--- src/rtl/moore_seq_detector_p_pkg.sv ---
// moore_seq_pkg: shared constants and helpers for the parametrised Moore
// sequence detector.
//   clog2      - ceiling log2 for constant sizing
//   state_w    - state register width for a PAT_W-bit pattern (0..PAT_W)
//   idle_st    - S0, nothing matched
//   det_st     - S_PAT_W, full pattern matched
//   DEFAULT_PAT - pattern in force after reset for the 4-bit build
package moore_seq_pkg;

  localparam logic [3:0] DEFAULT_PAT = 4'b1011;

  function automatic int clog2(input int v);
    int r;
    r = 0;
    while ((1 << r) < v) r++;
    return r;
  endfunction

  function automatic int state_w(input int pat_w);
    return clog2(pat_w + 1);
  endfunction

  function automatic int idle_st(input int pat_w);
    return 0 * pat_w;
  endfunction

  function automatic int det_st(input int pat_w);
    return pat_w;
  endfunction

endpackage

--- src/rtl/moore_seq_detector_p_if.sv ---
// moore_seq_detector_p_if: serial data / control / status bundle.
//   master - drives in, in_valid, pat_load, pat_in, overlap_en, count_clr
//   slave  - the detector; drives out, match_count, count_sat
interface moore_seq_detector_p_if #(
  parameter int PAT_W = 4,
  parameter int CNT_W = 8
);
  logic             in;
  logic             in_valid;
  logic             pat_load;
  logic [PAT_W-1:0] pat_in;
  logic             overlap_en;
  logic             count_clr;
  logic             out;
  logic [CNT_W-1:0] match_count;
  logic             count_sat;

  modport master (
    output in, in_valid, pat_load, pat_in, overlap_en, count_clr,
    input  out, match_count, count_sat
  );

  modport slave (
    input  in, in_valid, pat_load, pat_in, overlap_en, count_clr,
    output out, match_count, count_sat
  );
endinterface

--- src/rtl/moore_seq_detector_p_fallback.sv ---
// seq_fallback: combinational next-state for the runtime KMP-style matcher.
//   k          - current matched length (0..PAT_W)
//   hist       - last PAT_W-1 accepted bits, newest in bit 0
//   b          - incoming valid bit
//   pat        - active pattern, MSB is the first bit of the sequence
//   overlap_en - 0 makes DETECT behave like S0 for this bit
//   nxt        - longest j <= min(k+1, PAT_W) whose last j window bits
//                equal the top j pattern bits, else 0
module seq_fallback import moore_seq_pkg::*; #(
  parameter int PAT_W = 4,
  parameter int SW    = state_w(PAT_W)
)(
  input  logic [SW-1:0]    k,
  input  logic [PAT_W-2:0] hist,
  input  logic             b,
  input  logic [PAT_W-1:0] pat,
  input  logic             overlap_en,
  output logic [SW-1:0]    nxt
);

  logic [PAT_W-1:0] win, top, msk;
  int               k_eff, lim;

  always_comb begin
    win   = {hist, b};
    k_eff = (k == SW'(PAT_W) && !overlap_en) ? 0 : int'(k);
    lim   = (k_eff + 1 > PAT_W) ? PAT_W : k_eff + 1;
    nxt   = '0;
    top   = '0;
    msk   = '0;
    // Ascending scan: the last passing j is the longest valid prefix, so a
    // mismatch can never skip a shorter one. History bits beyond k are
    // excluded by the lim bound, not by masking the window.
    for (int j = 1; j <= PAT_W; j++) begin
      top = pat >> (PAT_W - j);
      msk = {PAT_W{1'b1}} >> (PAT_W - j);
      if (j <= lim && ((win ^ top) & msk) == '0) nxt = j[SW-1:0];
    end
  end

endmodule

--- src/rtl/moore_seq_detector_p.sv ---
// moore_seq_detector_p: Moore detector for a runtime-loadable PAT_W-bit
// serial pattern with optional overlap and a saturating match counter.
//   clk, rst_n - clock, async active-low reset
//   bus.slave  - in/in_valid stream, pat_load/pat_in, overlap_en,
//                count_clr; out (registered DETECT flag), match_count,
//                count_sat
module moore_seq_detector_p import moore_seq_pkg::*; #(
  parameter int               PAT_W   = 4,
  parameter int               CNT_W   = 8,
  parameter logic [PAT_W-1:0] RST_PAT = PAT_W'(DEFAULT_PAT)
)(
  input logic                  clk,
  input logic                  rst_n,
  moore_seq_detector_p_if.slave bus
);

  localparam int            SW     = state_w(PAT_W);
  localparam logic [SW-1:0] S_IDLE = SW'(idle_st(PAT_W));
  localparam logic [SW-1:0] S_DET  = SW'(det_st(PAT_W));

  logic [SW-1:0]    state, state_nxt, fb_nxt;
  logic [PAT_W-2:0] hist, hist_nxt;
  logic [PAT_W-1:0] pat, pat_nxt, win;
  logic [CNT_W-1:0] cnt, cnt_nxt;
  logic             out_q, out_nxt, sat_q, hit;

  seq_fallback #(.PAT_W(PAT_W), .SW(SW)) u_fb (
    .k          (state),
    .hist       (hist),
    .b          (bus.in),
    .pat        (pat),
    .overlap_en (bus.overlap_en),
    .nxt        (fb_nxt)
  );

  always_comb begin
    state_nxt = state;
    hist_nxt  = hist;
    pat_nxt   = pat;
    out_nxt   = out_q;
    hit       = 1'b0;
    win       = {hist, bus.in};
    // A load discards any bit presented in the same cycle.
    if (bus.pat_load) begin
      pat_nxt   = bus.pat_in;
      state_nxt = S_IDLE;
      hist_nxt  = '0;
      out_nxt   = 1'b0;
    end else if (bus.in_valid) begin
      state_nxt = fb_nxt;
      hist_nxt  = win[PAT_W-2:0];
      out_nxt   = (fb_nxt == S_DET);
      hit       = out_nxt;
    end
    if (bus.count_clr)          cnt_nxt = '0;
    else if (hit && cnt != '1)  cnt_nxt = cnt + CNT_W'(1);
    else                        cnt_nxt = cnt;
  end

  always_ff @(posedge clk or negedge rst_n) begin
    if (!rst_n) begin
      state <= S_IDLE;
      hist  <= '0;
      pat   <= RST_PAT;
      out_q <= 1'b0;
      cnt   <= '0;
      sat_q <= 1'b0;
    end else begin
      state <= state_nxt;
      hist  <= hist_nxt;
      pat   <= pat_nxt;
      out_q <= out_nxt;
      cnt   <= cnt_nxt;
      sat_q <= &cnt_nxt;
    end
  end

  assign bus.out         = out_q;
  assign bus.match_count = cnt;
  assign bus.count_sat   = sat_q;

endmodule

--- src/flat_wrapper.sv ---
// flat-port wrapper written by rule: the top's interface ports become plain ports
module moore_seq_detector_p_flat import moore_seq_pkg::*;
#(
  parameter int               PAT_W   = 4,
  parameter int               CNT_W   = 8,
  parameter logic [PAT_W-1:0] RST_PAT = PAT_W'(DEFAULT_PAT)
)
  (clk, rst_n, bus_in, bus_in_valid, bus_pat_load, bus_pat_in, bus_overlap_en, bus_count_clr, bus_out, bus_match_count, bus_count_sat);
  moore_seq_detector_p_if #(.PAT_W(PAT_W), .CNT_W(CNT_W)) bus_i ();
  input logic clk;
  input logic rst_n;
  input wire logic [$bits(bus_i.in)-1:0] bus_in;
  input wire logic [$bits(bus_i.in_valid)-1:0] bus_in_valid;
  input wire logic [$bits(bus_i.pat_load)-1:0] bus_pat_load;
  input wire logic [$bits(bus_i.pat_in)-1:0] bus_pat_in;
  input wire logic [$bits(bus_i.overlap_en)-1:0] bus_overlap_en;
  input wire logic [$bits(bus_i.count_clr)-1:0] bus_count_clr;
  output wire logic [$bits(bus_i.out)-1:0] bus_out;
  output wire logic [$bits(bus_i.match_count)-1:0] bus_match_count;
  output wire logic [$bits(bus_i.count_sat)-1:0] bus_count_sat;
  assign bus_i.in = bus_in;
  assign bus_i.in_valid = bus_in_valid;
  assign bus_i.pat_load = bus_pat_load;
  assign bus_i.pat_in = bus_pat_in;
  assign bus_i.overlap_en = bus_overlap_en;
  assign bus_i.count_clr = bus_count_clr;
  assign bus_out = bus_i.out;
  assign bus_match_count = bus_i.match_count;
  assign bus_count_sat = bus_i.count_sat;
  moore_seq_detector_p #(.PAT_W(PAT_W), .CNT_W(CNT_W), .RST_PAT(RST_PAT)) u_core (.clk(clk), .rst_n(rst_n), .bus(bus_i));
endmodule
--- config.mk ---
export PLATFORM = ihp-sg13g2
export DESIGN_NAME = moore_seq_detector_p_flat
export DESIGN_NICKNAME = d
export VERILOG_FILES = /design/src/rtl/moore_seq_detector_p_pkg.sv /design/src/rtl/moore_seq_detector_p_if.sv /design/src/rtl/moore_seq_detector_p_fallback.sv /design/src/rtl/moore_seq_detector_p.sv /design/src/flat_wrapper.sv
export SDC_FILE = /design/constraint.sdc
export NUM_CORES = 1
export LEC_CHECK = 0
export ABC_AREA = 1
export BUFFER_PORTS_ARGS = -buffer_cell sg13g2_buf_4
export CAP_MARGIN = 20
export CORE_AREA = 20 20 83 86
export CTS_BUF_LIST = sg13g2_buf_8 sg13g2_buf_16
export CTS_CLUSTER_SIZE = 5
export DETAILED_ROUTE_END_ITERATION = 12
export DIE_AREA = 0 0 103 106
export PLACE_DENSITY = 0.77
export SYNTH_ARGS = -nofsm -noshare
export SYNTH_HDL_FRONTEND = slang
export SYNTH_SLANG_ARGS = --single-unit
--- constraint.sdc ---
create_clock -name clk -period 1.5 [get_ports clk]
set_input_delay 0.3 -clock clk [delete_from_list [all_inputs] [get_ports clk]]
set_output_delay 0.3 -clock clk [all_outputs]
set_load 0.05 [all_outputs]
==> load_flow_metrics.sql, run 1 <==
INSERT INTO impl_metrics (metric_group, metric, value, unit) VALUES
('run_status', 'status', 'completed', ''),
('cts', 'post_cts_resize_count', '0', ''),
('grt', 'grt_busiest_layer', 'Metal2', ''),
('layout', 'post_route_cells_drive_above_1_share', '21.6', '%'),
('route', 'initialDrtViolationCount', '26', ''),
('die', 'tapCellCount', '0', ''),
('flow_run', 'maxCapViolations', '0', ''),
('route', 'postRouteAntennaNets', '0', ''),
('route', 'routed-wl-metal3', '1610', 'um'),
('yosys', 'avgSynthCellArea', '14.3', 'um^2'),
('hold_path', 'worst_hold_path.endpoint', 'u_core.pat[0]$_DFFE_PN1P_', ''),
('setup_path', 'cell_depth_of_the_worst_setup_path', '9', ''),
('place', 'globalplace.congestion', '0.488', ''),
('setup_path', 'critical_setup_path_kind', 'flop to flop', ''),
('hold_path', 'holdCritPathClass', 'input pin to flop', ''),
('die', 'site_row_count', '16', ''),
('yosys', 'synthDominantAreaCellType', 'dfrbpq_1', ''),
('grt', 'grt-ovfl-total', '0', ''),
('setup_path', 'slowest_stage', 'dfrbpq_1', ''),
('cts', 'hold_bufs_inserted_after_cts', '0', ''),
('die', 'design.portCount', '21', ''),
('die', 'full_die_area', '0.0109', 'mm^2'),
('sta', 'finalSetupViolCount', '0', ''),
('yosys', 'yosys_warnings', '1', ''),
('die', 'initial_core_util', '55.0', '%'),
('cts', 'clkSlewWorstSetupHoldPaths', '0.03', 'ns'),
('setup_path', 'regToRegSetupSlack', '0.15', 'ns'),
('setup_path', 'path_cells', 'xor2_1 > nand2_2 > nor2_2 > nand3_1 > nor3_2 > nand2_2 > nand2_2 > nand3_1 > nor2_1', ''),
('cts', 'ctsLongestPathBuffers', '2', ''),
('die', 'die_width', '103', 'um'),
('layout', 'layout.filler_cells', '196', ''),
('grt', 'first_pass_grt_wire_length', '5620', 'um'),
('route', 'total_via_count_in_the_routed_design', '923', ''),
('yosys', 'synth_top_area_share', '44.8', '%'),
('place', 'portBuffers', '20', ''),
('yosys', 'synth.net_count', '156', ''),
('sta', 'fin_crit', '1.35', 'ns'),
('grt', 'via_count_of_the_first_global_routing_pass', '995', ''),
('route', 'route.detailed.wl_per_inst', '20.1', 'um'),
('setup_path', 'cp_slowest_stage_delay', '0.28', 'ns'),
('sta', 'finalHoldViolCount', '0', ''),
('power_and_ir_drop', 'worst_ir_drop_vdd', '7580', 'uV'),
('route', 'drc', '0', ''),
('cts', 'insertion_delay', '0.14', 'ns'),
('layout', 'areaGrowthSynthToFinish', '17.6', '%'),
('place', 'cell_count_after_placement', '165', ''),
('yosys', 'synth.lib_cells_used.distinct', '19', ''),
('sta', 'timing.fmax', '743', 'MHz'),
('setup_path', 'worst_setup_path_start_kind', 'flop', ''),
('grt', 'use_metal3', '7.97', '%'),
('layout', 'diodes', '0', ''),
('setup_path', 'count_of_buffer_and_inverter_cells_on_the_critical_path', '0', ''),
('setup_path', 'critical_path.top_delay_family', 'simple AND/OR/NAND/NOR gates', ''),
('sta', 'grt_setup_unrepaired', 'no', ''),
('grt', 'global_route.usage.total', '4.86', '%'),
('hold_path', 'worst_min_delay_path_startpoint', 'bus_pat_in[0]', ''),
('die', 'core_area', '0.00377', 'mm^2'),
('setup_path', 'critPathCaptureType', 'flop', ''),
('sta', 'totalNegativeSetupSlack', '0', 'ns'),
('layout', 'layout.cells.non_filler', '171', ''),
('grt', 'grt_use_metal4', '0', '%'),
('setup_path', 'worst_path_most_repeated_cell', 'nand2_2', ''),
('grt', 'grtUsagemetal2', '12.1', '%'),
('route', 'metal4_length', '60', 'um'),
('route', 'drt-metal2-wl', '1760', 'um'),
('cts', 'cts.root.buffer_cell', 'buf_8', ''),
('power_and_ir_drop', 'finalPower', '0.00119', 'W'),
('yosys', 'synth.top_cells.by_area', 'dfrbpq_1 45%, nand2_1 9.1%, inv_1 6.6%', ''),
('cts', 'clkSinkCount', '19', ''),
('power_and_ir_drop', 'cellLeakagePower', '98.9', 'nW'),
('layout', 'finalNetCount', '183', '');
-- worst reg2reg max path: stages (launching register included) --
cell and delay [ns]:
dfrbpq_1 0.28, xor2_1 0.17, nand2_2 0.07, nor2_2 0.06, nand3_1 0.15, nor3_2 0.17
nand2_2 0.09, nand2_2 0.04, nand3_1 0.11, nor2_1 0.07
-- final cells by class --
class | instances | area, um^2 | share of cell area (%)
sequential | 19 | 931 | 38.1
timing repair buffer | 23 | 312 | 12.8
inverter | 25 | 136 | 5.58
clock buffer | 5 | 118 | 4.83
multi-input combinational | 98 | 938 | 38.4
clock inverter | 1 | 5.44 | 0.223
-- worst max-delay path by stage --
| stage | start | to | slack [ns] |
|---|---|---|---|
| detailed placement | bus_in | u_core.bus.count_sat$_DFF_PN0_ | 0.09 |
| global route | u_core.pat[3]$_DFFE_PN1P_ | u_core.bus.count_sat$_DFF_PN0_ | 0.03 |
| floorplan | u_core.bus.match_count[0]$_DFF_PN0_ | u_core.bus.count_sat$_DFF_PN0_ | 0.23 |
| global placement | bus_in | u_core.bus.count_sat$_DFF_PN0_ | 0.13 |
| CTS | u_core.pat[3]$_DFFE_PN1P_ | u_core.bus.count_sat$_DFF_PN0_ | 0.14 |
| finish | u_core.pat[3]$_DFFE_PN1P_ | u_core.bus.count_sat$_DFF_PN0_ | 0.15 |
-- layer usage --
metal   share of wire, %  vias up
Metal1                 -      514
Metal2                51      401
Metal3                47        8
Metal4               1.7        0
Metal5                 0        -
-- cell families (layout without fill, tap and decap cells) --
kind of cell	after synthesis	count (layout)	share of synthesized area, %
compound gates	17	17	7.43
xor+xnor	14	14	9.79
flops	19	19	44.8
simple gates	66	66	27.1
buf+inv	28	54	9.97
mux	1	1	0.874
-- Yosys cell counts --
| cell type | count |
|---|---|
| buf_8 | 3 |
| nand4_1 | 1 |
| nand2b_1 | 1 |
| nand2_2 | 7 |
| nor2_2 | 2 |
| nand3_1 | 7 |
| xnor2_1 | 6 |
| nand2_1 | 26 |
| xor2_1 | 8 |
| nor2b_2 | 1 |
| inv_1 | 25 |
| mux2_1 | 1 |
| a21oi_1 | 11 |
| nor3_2 | 2 |
| nor2_1 | 14 |
| nor3_1 | 4 |
| and2_1 | 1 |
| o21ai_1 | 6 |
| dfrbpq_1 | 19 |
-- power breakdown --
group | switching, W | internal, W
Sequential | 0.0000154 | 0.000701
Combinational | 0.0000433 | 0.0000442
Clock | 0.000136 | 0.000247
Total | 0.000195 | 0.000993
-- flip-flops by register name, indices dropped and copies added, names as in the netlist --
signal / count
u_core.bus.count_sat: 1
u_core.pat: 4
u_core.hist: 3
u_core.state: 3
u_core.bus.match_count: 8
-- layout by cell type, fill, tap and decap left out --
master / Yosys / final
buf_8: 3 / 5
and2_1: 1 / 1
buf_1: 0 / 3
nor2_2: 2 / 2
nand2_2: 7 / 7
nor2b_2: 1 / 1
a21oi_1: 11 / 11
nor3_1: 4 / 4
nand3_1: 7 / 7
nor3_2: 2 / 2
nand2_1: 26 / 26
nand2b_1: 1 / 1
xor2_1: 8 / 8
dfrbpq_1: 19 / 19
nand4_1: 1 / 1
mux2_1: 1 / 1
xnor2_1: 6 / 6
buf_4: 0 / 20
nor2_1: 14 / 14
o21ai_1: 6 / 6
inv_1: 25 / 26
-- stage by stage --
stage	util [%]	hold WS, ns	instance area, um^2	worst slack [ns]
finish	64.7	0.301	2440	0.153
detailed placement	61.4	0.313	2320	0.0931
global route	64.7	0.296	2440	0.0299
CTS	64.7	0.296	2440	0.141
floorplan	-	0.287	2080	0.234
global placement	61.4	0.300	2320	0.133
(Power assumes the default switching activity.)
==> inputs of run 2 (changes only) <==
--- a/config.mk
+++ b/config.mk
@@ -13,7 +13,7 @@
 export CTS_CLUSTER_SIZE = 5
 export DETAILED_ROUTE_END_ITERATION = 12
 export DIE_AREA = 0 0 103 106
-export PLACE_DENSITY = 0.77
+export PLACE_DENSITY_LB_ADDON = 0.15
 export SYNTH_ARGS = -nofsm -noshare
 export SYNTH_HDL_FRONTEND = slang
 export SYNTH_SLANG_ARGS = --single-unit
==> load_flow_metrics.sql, run 2 (synthesis gave the netlist of run 1 again) <==
INSERT INTO impl_metrics (metric_group, metric, value, unit) VALUES
('cts', 'clkSinkCount', '19', ''),
('layout', 'layout.cells.non_filler', '171', ''),
('die', 'site_row_count', '16', ''),
('sta', 'period_share', '88.9', '%'),
('place', 'globalplace.congestion', '0.493', ''),
('place', 'cell_count_after_placement', '165', ''),
('cts', 'insertion_delay', '0.14', 'ns'),
('place', 'placement_cell_area', '0.00232', 'mm^2'),
('power_and_ir_drop', 'switching_portion_of_total_power', '16.1', '%'),
('die', 'core_area', '0.00377', 'mm^2'),
('sta', 'grt_setup_unrepaired', 'no', ''),
('layout', 'diodes', '0', ''),
('cts', 'tritoncts.num_buffers', '5', ''),
('die', 'initial_core_util', '55.0', '%'),
('sta', 'finalHoldViolCount', '0', ''),
('grt', 'via_count_of_the_first_global_routing_pass', '947', ''),
('cts', 'clock_tree_from_tritoncts', 'done', ''),
('layout', 'areaGrowthSynthToFinish', '17.6', '%'),
('sta', 'finalSetupViolCount', '0', ''),
('power_and_ir_drop', 'power.share.sequential', '60.6', '%'),
('route', 'total_via_count_in_the_routed_design', '932', ''),
('sta', 'drv_slew', '0', ''),
('power_and_ir_drop', 'cellLeakagePower', '99.3', 'nW'),
('sta', 'final.hold.worst_slack', '0.302', 'ns'),
('route', 'initialDrtViolationCount', '58', ''),
('place', 'detailedPlace.worstSlack', '0.101', 'ns'),
('hold_path', 'holdCritPathClass', 'input pin to flop', ''),
('cts', 'h-tree-depth', '2', ''),
('route', 'drt_via_density', '5.45', ''),
('cts', 'clkSlewWorstSetupHoldPaths', '0.03', 'ns'),
('place', 'portBuffers', '20', ''),
('route', 'route.detailed.wl_per_inst', '20.4', 'um'),
('grt', 'first_pass_grt_wire_length', '5720', 'um'),
('sta', 'drv_fanout', '0', ''),
('layout', 'largest_register_ff_count', '8', ''),
('setup_path', 'worstPathMaxFanout', '6', ''),
('run_status', 'status', 'completed', ''),
('sta', 'fin_crit', '1.33', 'ns'),
('power_and_ir_drop', 'power_per_cell_area', '485', 'mW/mm^2'),
('flow_run', 'maxCapViolations', '0', ''),
('cts', 'ctsLongestPathBuffers', '2', ''),
('layout', 'finalNetCount', '183', ''),
('die', 'fp.dieH', '106', 'um'),
('grt', 'number_of_antenna_violations_at_the_first_check_in_global_routing', '0', ''),
('setup_path', 'critPathRequiredTime', '1.52', 'ns'),
('grt', 'global_route.usage.total', '4.95', '%'),
('sta', 'final.setup_skew', '0.00334', 'ns'),
('grt', 'maximum_number_of_pins_on_one_net_before_global_route_repair', '9', ''),
('cts', 'post_cts_resize_count', '0', ''),
('place', 'dp_hpwl', '2870', 'um'),
('layout', 'post_route_cells_drive_above_1_share', '21.6', '%'),
('sta', 'finalWorstSetupSlack', '0.167', 'ns'),
('cts', 'cts.root.buffer_cell', 'buf_8', ''),
('power_and_ir_drop', 'power.share.clock', '32.0', '%'),
('setup_path', 'critical_setup_path_kind', 'flop to flop', ''),
('sta', 'relSlewSlack', '90.7', '%'),
('layout', 'layout.cell_area.non_filler', '0.00244', 'mm^2'),
('grt', 'grt-ovfl-total', '0', ''),
('sta', 'slew_at_the_pin_with_the_worst_max_slew_slack', '0.232', 'ns'),
('power_and_ir_drop', 'p_int', '0.000993', 'W'),
('sta', 'timing.fmax', '750', 'MHz'),
('power_and_ir_drop', 'combinationalPowerShare', '7.4', '%'),
('route', 'postRouteAntennaNets', '0', ''),
('power_and_ir_drop', 'worst_ir_drop_vdd', '3320', 'uV'),
('layout', 'final_cell_mix', '26 x nand2_1, 26 x inv_1, 20 x buf_4, 19 x dfrbpq_1, 14 x nor2_1', ''),
('die', 'design.portCount', '21', ''),
('die', 'full_die_area', '0.0109', 'mm^2'),
('route', 'wirelength', '3500', 'um'),
('cts', 'hold_bufs_inserted_after_cts', '0', ''),
('route', 'drt-pass1-iter-count', '4', ''),
('power_and_ir_drop', 'netSwitchingPower', '0.000190', 'W'),
('cts', 'cts.repair_timing.setup_buffer_count', '0', ''),
('setup_path', 'worst_setup_path_start_kind', 'flop', ''),
('route', 'drc', '0', ''),
('setup_path', 'arrival', '1.35', 'ns'),
('die', 'die_width', '103', 'um'),
('sta', 'totalNegativeSetupSlack', '0', 'ns'),
('die', 'tapCellCount', '0', ''),
('setup_path', 'critPathCaptureType', 'flop', '');
[run 2: cell counts in the layout (fill, tap and decap cells not counted)]
Identical to the previous run, type by type.
[run 2: path summary, 6_finish.rpt]
| path | startpoint | to | slack (ns) | cells after the start |
|---|---|---|---|---|
| max | u_core.pat[3]$_DFFE_PN1P_ | u_core.bus.count_sat$_DFF_PN0_ | 0.17 | 9 |
| min | bus_pat_in[0] | u_core.pat[0]$_DFFE_PN1P_ | 0.30 | 2 |
| max reg2reg | u_core.pat[3]$_DFFE_PN1P_ | u_core.bus.count_sat$_DFF_PN0_ | 0.17 | 9 |
| min reg2reg | u_core.state[2]$_DFFE_PN0P_ | u_core.state[2]$_DFFE_PN0P_ | 0.32 | 2 |
| max in group asynchronous | rst_n | u_core.state[0]$_DFFE_PN0P_ | 0.86 | 2 |
| min in group asynchronous | rst_n | u_core.bus.match_count[3]$_DFF_PN0_ | 0.35 | 1 |
[run 2: layer usage]
layer / wire length [um] / global-route usage (%) / share of wire [%] / vias up
Metal5: 0 / 0 / 0 / -
Metal4: 115 / 0 / 3.3 / 0
Metal3: 1580 / 8.03 / 45 / 20
Metal2: 1800 / 12.4 / 51 / 396
Metal1: - / - / - / 516
[run 2: worst max-delay path, cell delays in order (launching register included)]
cell and delay (ns):
dfrbpq_1 0.28, xor2_1 0.17, nand2_2 0.07, nor2_2 0.06
nand3_1 0.16, nor3_2 0.17, nand2_2 0.09, nand2_2 0.04
nand3_1 0.11, nor2_1 0.08
[run 2: layout make-up]
| type | instances | area [um^2] |
|---|---|---|
| Clock buffer | 5 | 118 |
| Clock inverter | 1 | 5.44 |
| Fill cell | 195 | 1330 |
| Inverter | 25 | 136 |
| Multi-Input combinational cell | 98 | 938 |
| Sequential cell | 19 | 931 |
| Timing Repair Buffer | 23 | 312 |
[run 2: metrics by stage]
stage | utilization, % | total power (W)
finish | 64.7 | 0.00118
global route | 64.7 | 0.00122
CTS | 64.7 | 0.00119
detailed placement | 61.4 | 0.000809
global placement | 61.4 | 0.000806
floorplan | - | 0.000784
[run 2: power by group through the flow]
stage / logic (W) / registers (W) / clock network (W)
6_report: 0.0000874 / 0.000717 / 0.000379
2_1_floorplan: 0.0000669 / 0.000717 / 0
3_3_place_gp: 0.0000847 / 0.000722 / 0
5_1_grt: 0.0000971 / 0.000719 / 0.000408
4_1_cts: 0.0000875 / 0.000717 / 0.000386
3_5_place_dp: 0.0000869 / 0.000723 / 0
==> inputs of run 3 (changes only) <==
--- a/config.mk
+++ b/config.mk
@@ -13,7 +13,8 @@
 export CTS_CLUSTER_SIZE = 5
 export DETAILED_ROUTE_END_ITERATION = 12
 export DIE_AREA = 0 0 103 106
-export PLACE_DENSITY_LB_ADDON = 0.15
+export PLACE_DENSITY_LB_ADDON = 0.1
+export SLEW_MARGIN = 30
 export SYNTH_ARGS = -nofsm -noshare
 export SYNTH_HDL_FRONTEND = slang
 export SYNTH_SLANG_ARGS = --single-unit
==> load_flow_metrics.sql, run 3 (synthesis gave the netlist of run 1 again) <==
INSERT INTO impl_metrics (metric_group, metric, value, unit) VALUES
('route', 'routed-wl-metal3', '1570', 'um'),
('layout', 'finish.utilization', '64.7', '%'),
('grt', 'maximum_number_of_pins_on_one_net_before_global_route_repair', '9', ''),
('die', 'design.portCount', '21', ''),
('sta', 'period_share', '88.5', '%'),
('sta', 'totalNegativeSetupSlack', '0', 'ns'),
('layout', 'layout.filler_cells', '220', ''),
('grt', 'global_route.usage.total', '5.10', '%'),
('route', 'drc', '0', ''),
('die', 'site_row_count', '16', ''),
('sta', 'timing.fmax', '753', 'MHz'),
('setup_path', 'cp_slowest_stage_delay', '0.28', 'ns'),
('cts', 'post_cts_resize_count', '0', ''),
('route', 'initialDrtViolationCount', '48', ''),
('layout', 'finalNetCount', '183', ''),
('grt', 'first_pass_grt_wire_length', '5920', 'um'),
('layout', 'areaGrowthSynthToFinish', '17.6', '%'),
('sta', 'relSlewSlack', '90.8', '%'),
('sta', 'finalWorstSetupSlack', '0.172', 'ns'),
('run_status', 'status', 'completed', ''),
('place', 'globalplace.congestion', '0.493', ''),
('grt', 'via_count_of_the_first_global_routing_pass', '986', ''),
('place', 'portBuffers', '20', ''),
('setup_path', 'critPathRequiredTime', '1.53', 'ns'),
('setup_path', 'worstPathMaxFanout', '6', ''),
('cts', 'cts.root.buffer_cell', 'buf_8', ''),
('cts', 'cts.repair_timing.setup_buffer_count', '0', ''),
('die', 'die_width', '103', 'um'),
('setup_path', 'path_cells', 'xor2_1 > nand2_2 > nor2_2 > nand3_1 > nor3_2 > nand2_2 > inv_1 > nand2_2 > nand3_1 > nor2_1', ''),
('route', 'drt-metal2-wl', '1900', 'um'),
('place', 'cell_count_after_placement', '165', ''),
('cts', 'tritoncts.num_buffers', '5', ''),
('cts', 'ctsLongestPathBuffers', '2', ''),
('hold_path', 'holdCritPathClass', 'input pin to flop', ''),
('layout', 'final_cell_mix', '26 x nand2_1, 26 x inv_1, 20 x buf_4, 19 x dfrbpq_1, 14 x nor2_1', ''),
('sta', 'finalSetupViolCount', '0', ''),
('cts', 'clock_tree_from_tritoncts', 'done', ''),
('route', 'postRouteAntennaNets', '0', ''),
('sta', 'drv_slew', '0', ''),
('setup_path', 'reg2reg_from', 'u_core.pat[3]$_DFFE_PN1P_', ''),
('setup_path', 'slowest_stage', 'dfrbpq_1', ''),
('die', 'full_die_area', '0.0109', 'mm^2'),
('route', 'route.detailed.wl_per_inst', '20.5', 'um'),
('cts', 'clkSinkCount', '19', ''),
('layout', 'post_route_cells_drive_above_1_share', '21.6', '%'),
('setup_path', 'worst_path_most_repeated_cell', 'nand2_2', ''),
('sta', 'final.setup_skew', '0.00282', 'ns'),
('layout', 'layout.cells.non_filler', '171', ''),
('setup_path', 'setup.worst_path.start', 'u_core.pat[3]$_DFFE_PN1P_', ''),
('cts', 'clkSlewWorstSetupHoldPaths', '0.03', 'ns'),
('sta', 'finalHoldViolCount', '0', ''),
('layout', 'diodes', '0', ''),
('grt', 'grt-ovfl-total', '0', ''),
('setup_path', 'worst_setup_path_start_kind', 'flop', ''),
('power_and_ir_drop', 'worst_ir_drop_vdd', '7330', 'uV'),
('sta', 'slew_at_the_pin_with_the_worst_max_slew_slack', '0.231', 'ns'),
('grt', 'number_of_antenna_violations_at_the_first_check_in_global_routing', '0', ''),
('die', 'tapCellCount', '0', ''),
('sta', 'fin_crit', '1.33', 'ns'),
('layout', 'layout.area.seq', '931', 'um^2'),
('route', 'drt-pass1-iter-count', '4', ''),
('place', 'detailedPlace.worstSlack', '0.102', 'ns'),
('layout', 'largest_register_ff_count', '8', ''),
('layout', 'multi_input_comb_area', '938', 'um^2'),
('die', 'initial_core_util', '55.0', '%'),
('die', 'core_area', '0.00377', 'mm^2'),
('route', 'wirelength', '3500', 'um'),
('sta', 'drv_fanout', '0', ''),
('route', 'drt_via_density', '5.37', ''),
('setup_path', 'arrival', '1.36', 'ns'),
('power_and_ir_drop', 'cellLeakagePower', '93.0', 'nW'),
('flow_run', 'maxCapViolations', '0', ''),
('setup_path', 'critical_setup_path_kind', 'flop to flop', ''),
('cts', 'hold_bufs_inserted_after_cts', '0', ''),
('route', 'metal4_length', '27', 'um'),
('route', 'total_via_count_in_the_routed_design', '919', ''),
('die', 'fp.dieH', '106', 'um'),
('sta', 'final.hold.worst_slack', '0.300', 'ns'),
('sta', 'grt_setup_unrepaired', 'no', ''),
('setup_path', 'critPathCaptureType', 'flop', ''),
('route', 'top_layer_used', 'Metal4', ''),
('power_and_ir_drop', 'power_per_cell_area', '486', 'mW/mm^2'),
('place', 'dp_hpwl', '2840', 'um'),
('hold_path', 'worst_min_delay_path_startpoint', 'bus_pat_in[3]', ''),
('cts', 'h-tree-depth', '2', ''),
('cts', 'insertion_delay', '0.14', 'ns');
==> run 3: layout make-up <==
cell class | instances | share of cell area [%]
inverter | 25 | 5.58
clock buffer | 5 | 4.83
timing repair buffer | 23 | 12.8
clock inverter | 1 | 0.223
sequential | 19 | 38.1
multi-input combinational | 98 | 38.4
==> run 3: critical path: cells and delay by family (launching register included) <==
family | cells | cell delay [ns]
flops | 1 | 0.28
xor+xnor | 1 | 0.17
simple gates | 8 | 0.70
buf+inv | 1 | 0.07
==> run 3: final timing paths <==
kind | slack [ns] | endpoint | depth (start not counted)
hold / removal | 0.30 | u_core.pat[3]$_DFFE_PN1P_ | 2
min in group asynchronous | 0.36 | u_core.pat[3]$_DFFE_PN1P_ | 1
setup reg to reg | 0.17 | u_core.bus.count_sat$_DFF_PN0_ | 10
hold reg to reg | 0.31 | u_core.bus.match_count[2]$_DFF_PN0_ | 2
max in group asynchronous | 0.84 | u_core.bus.match_count[4]$_DFF_PN0_ | 2
setup / recovery | 0.17 | u_core.bus.count_sat$_DFF_PN0_ | 10
==> run 3: stage by stage <==
step | power, W | area [um^2]
finish | 0.00119 | 2440
global route | 0.00123 | 2440
CTS | 0.00119 | 2440
detailed placement | 0.000811 | 2320
global placement | 0.000807 | 2320
floorplan | 0.000784 | 2080
==> run 3: where the power goes <==
group	switching, W	internal, W
Clock	0.000134	0.000247
Sequential	0.0000155	0.000701
Combinational	0.0000447	0.0000442
==> run 3: per-layer routing <==
| metal | up-vias | GRT usage (%) |
|---|---|---|
| Metal5 | - | 0 |
| Metal4 | 0 | 0 |
| Metal3 | 6 | 8.13 |
| Metal2 | 398 | 13.0 |
| Metal1 | 515 | - |
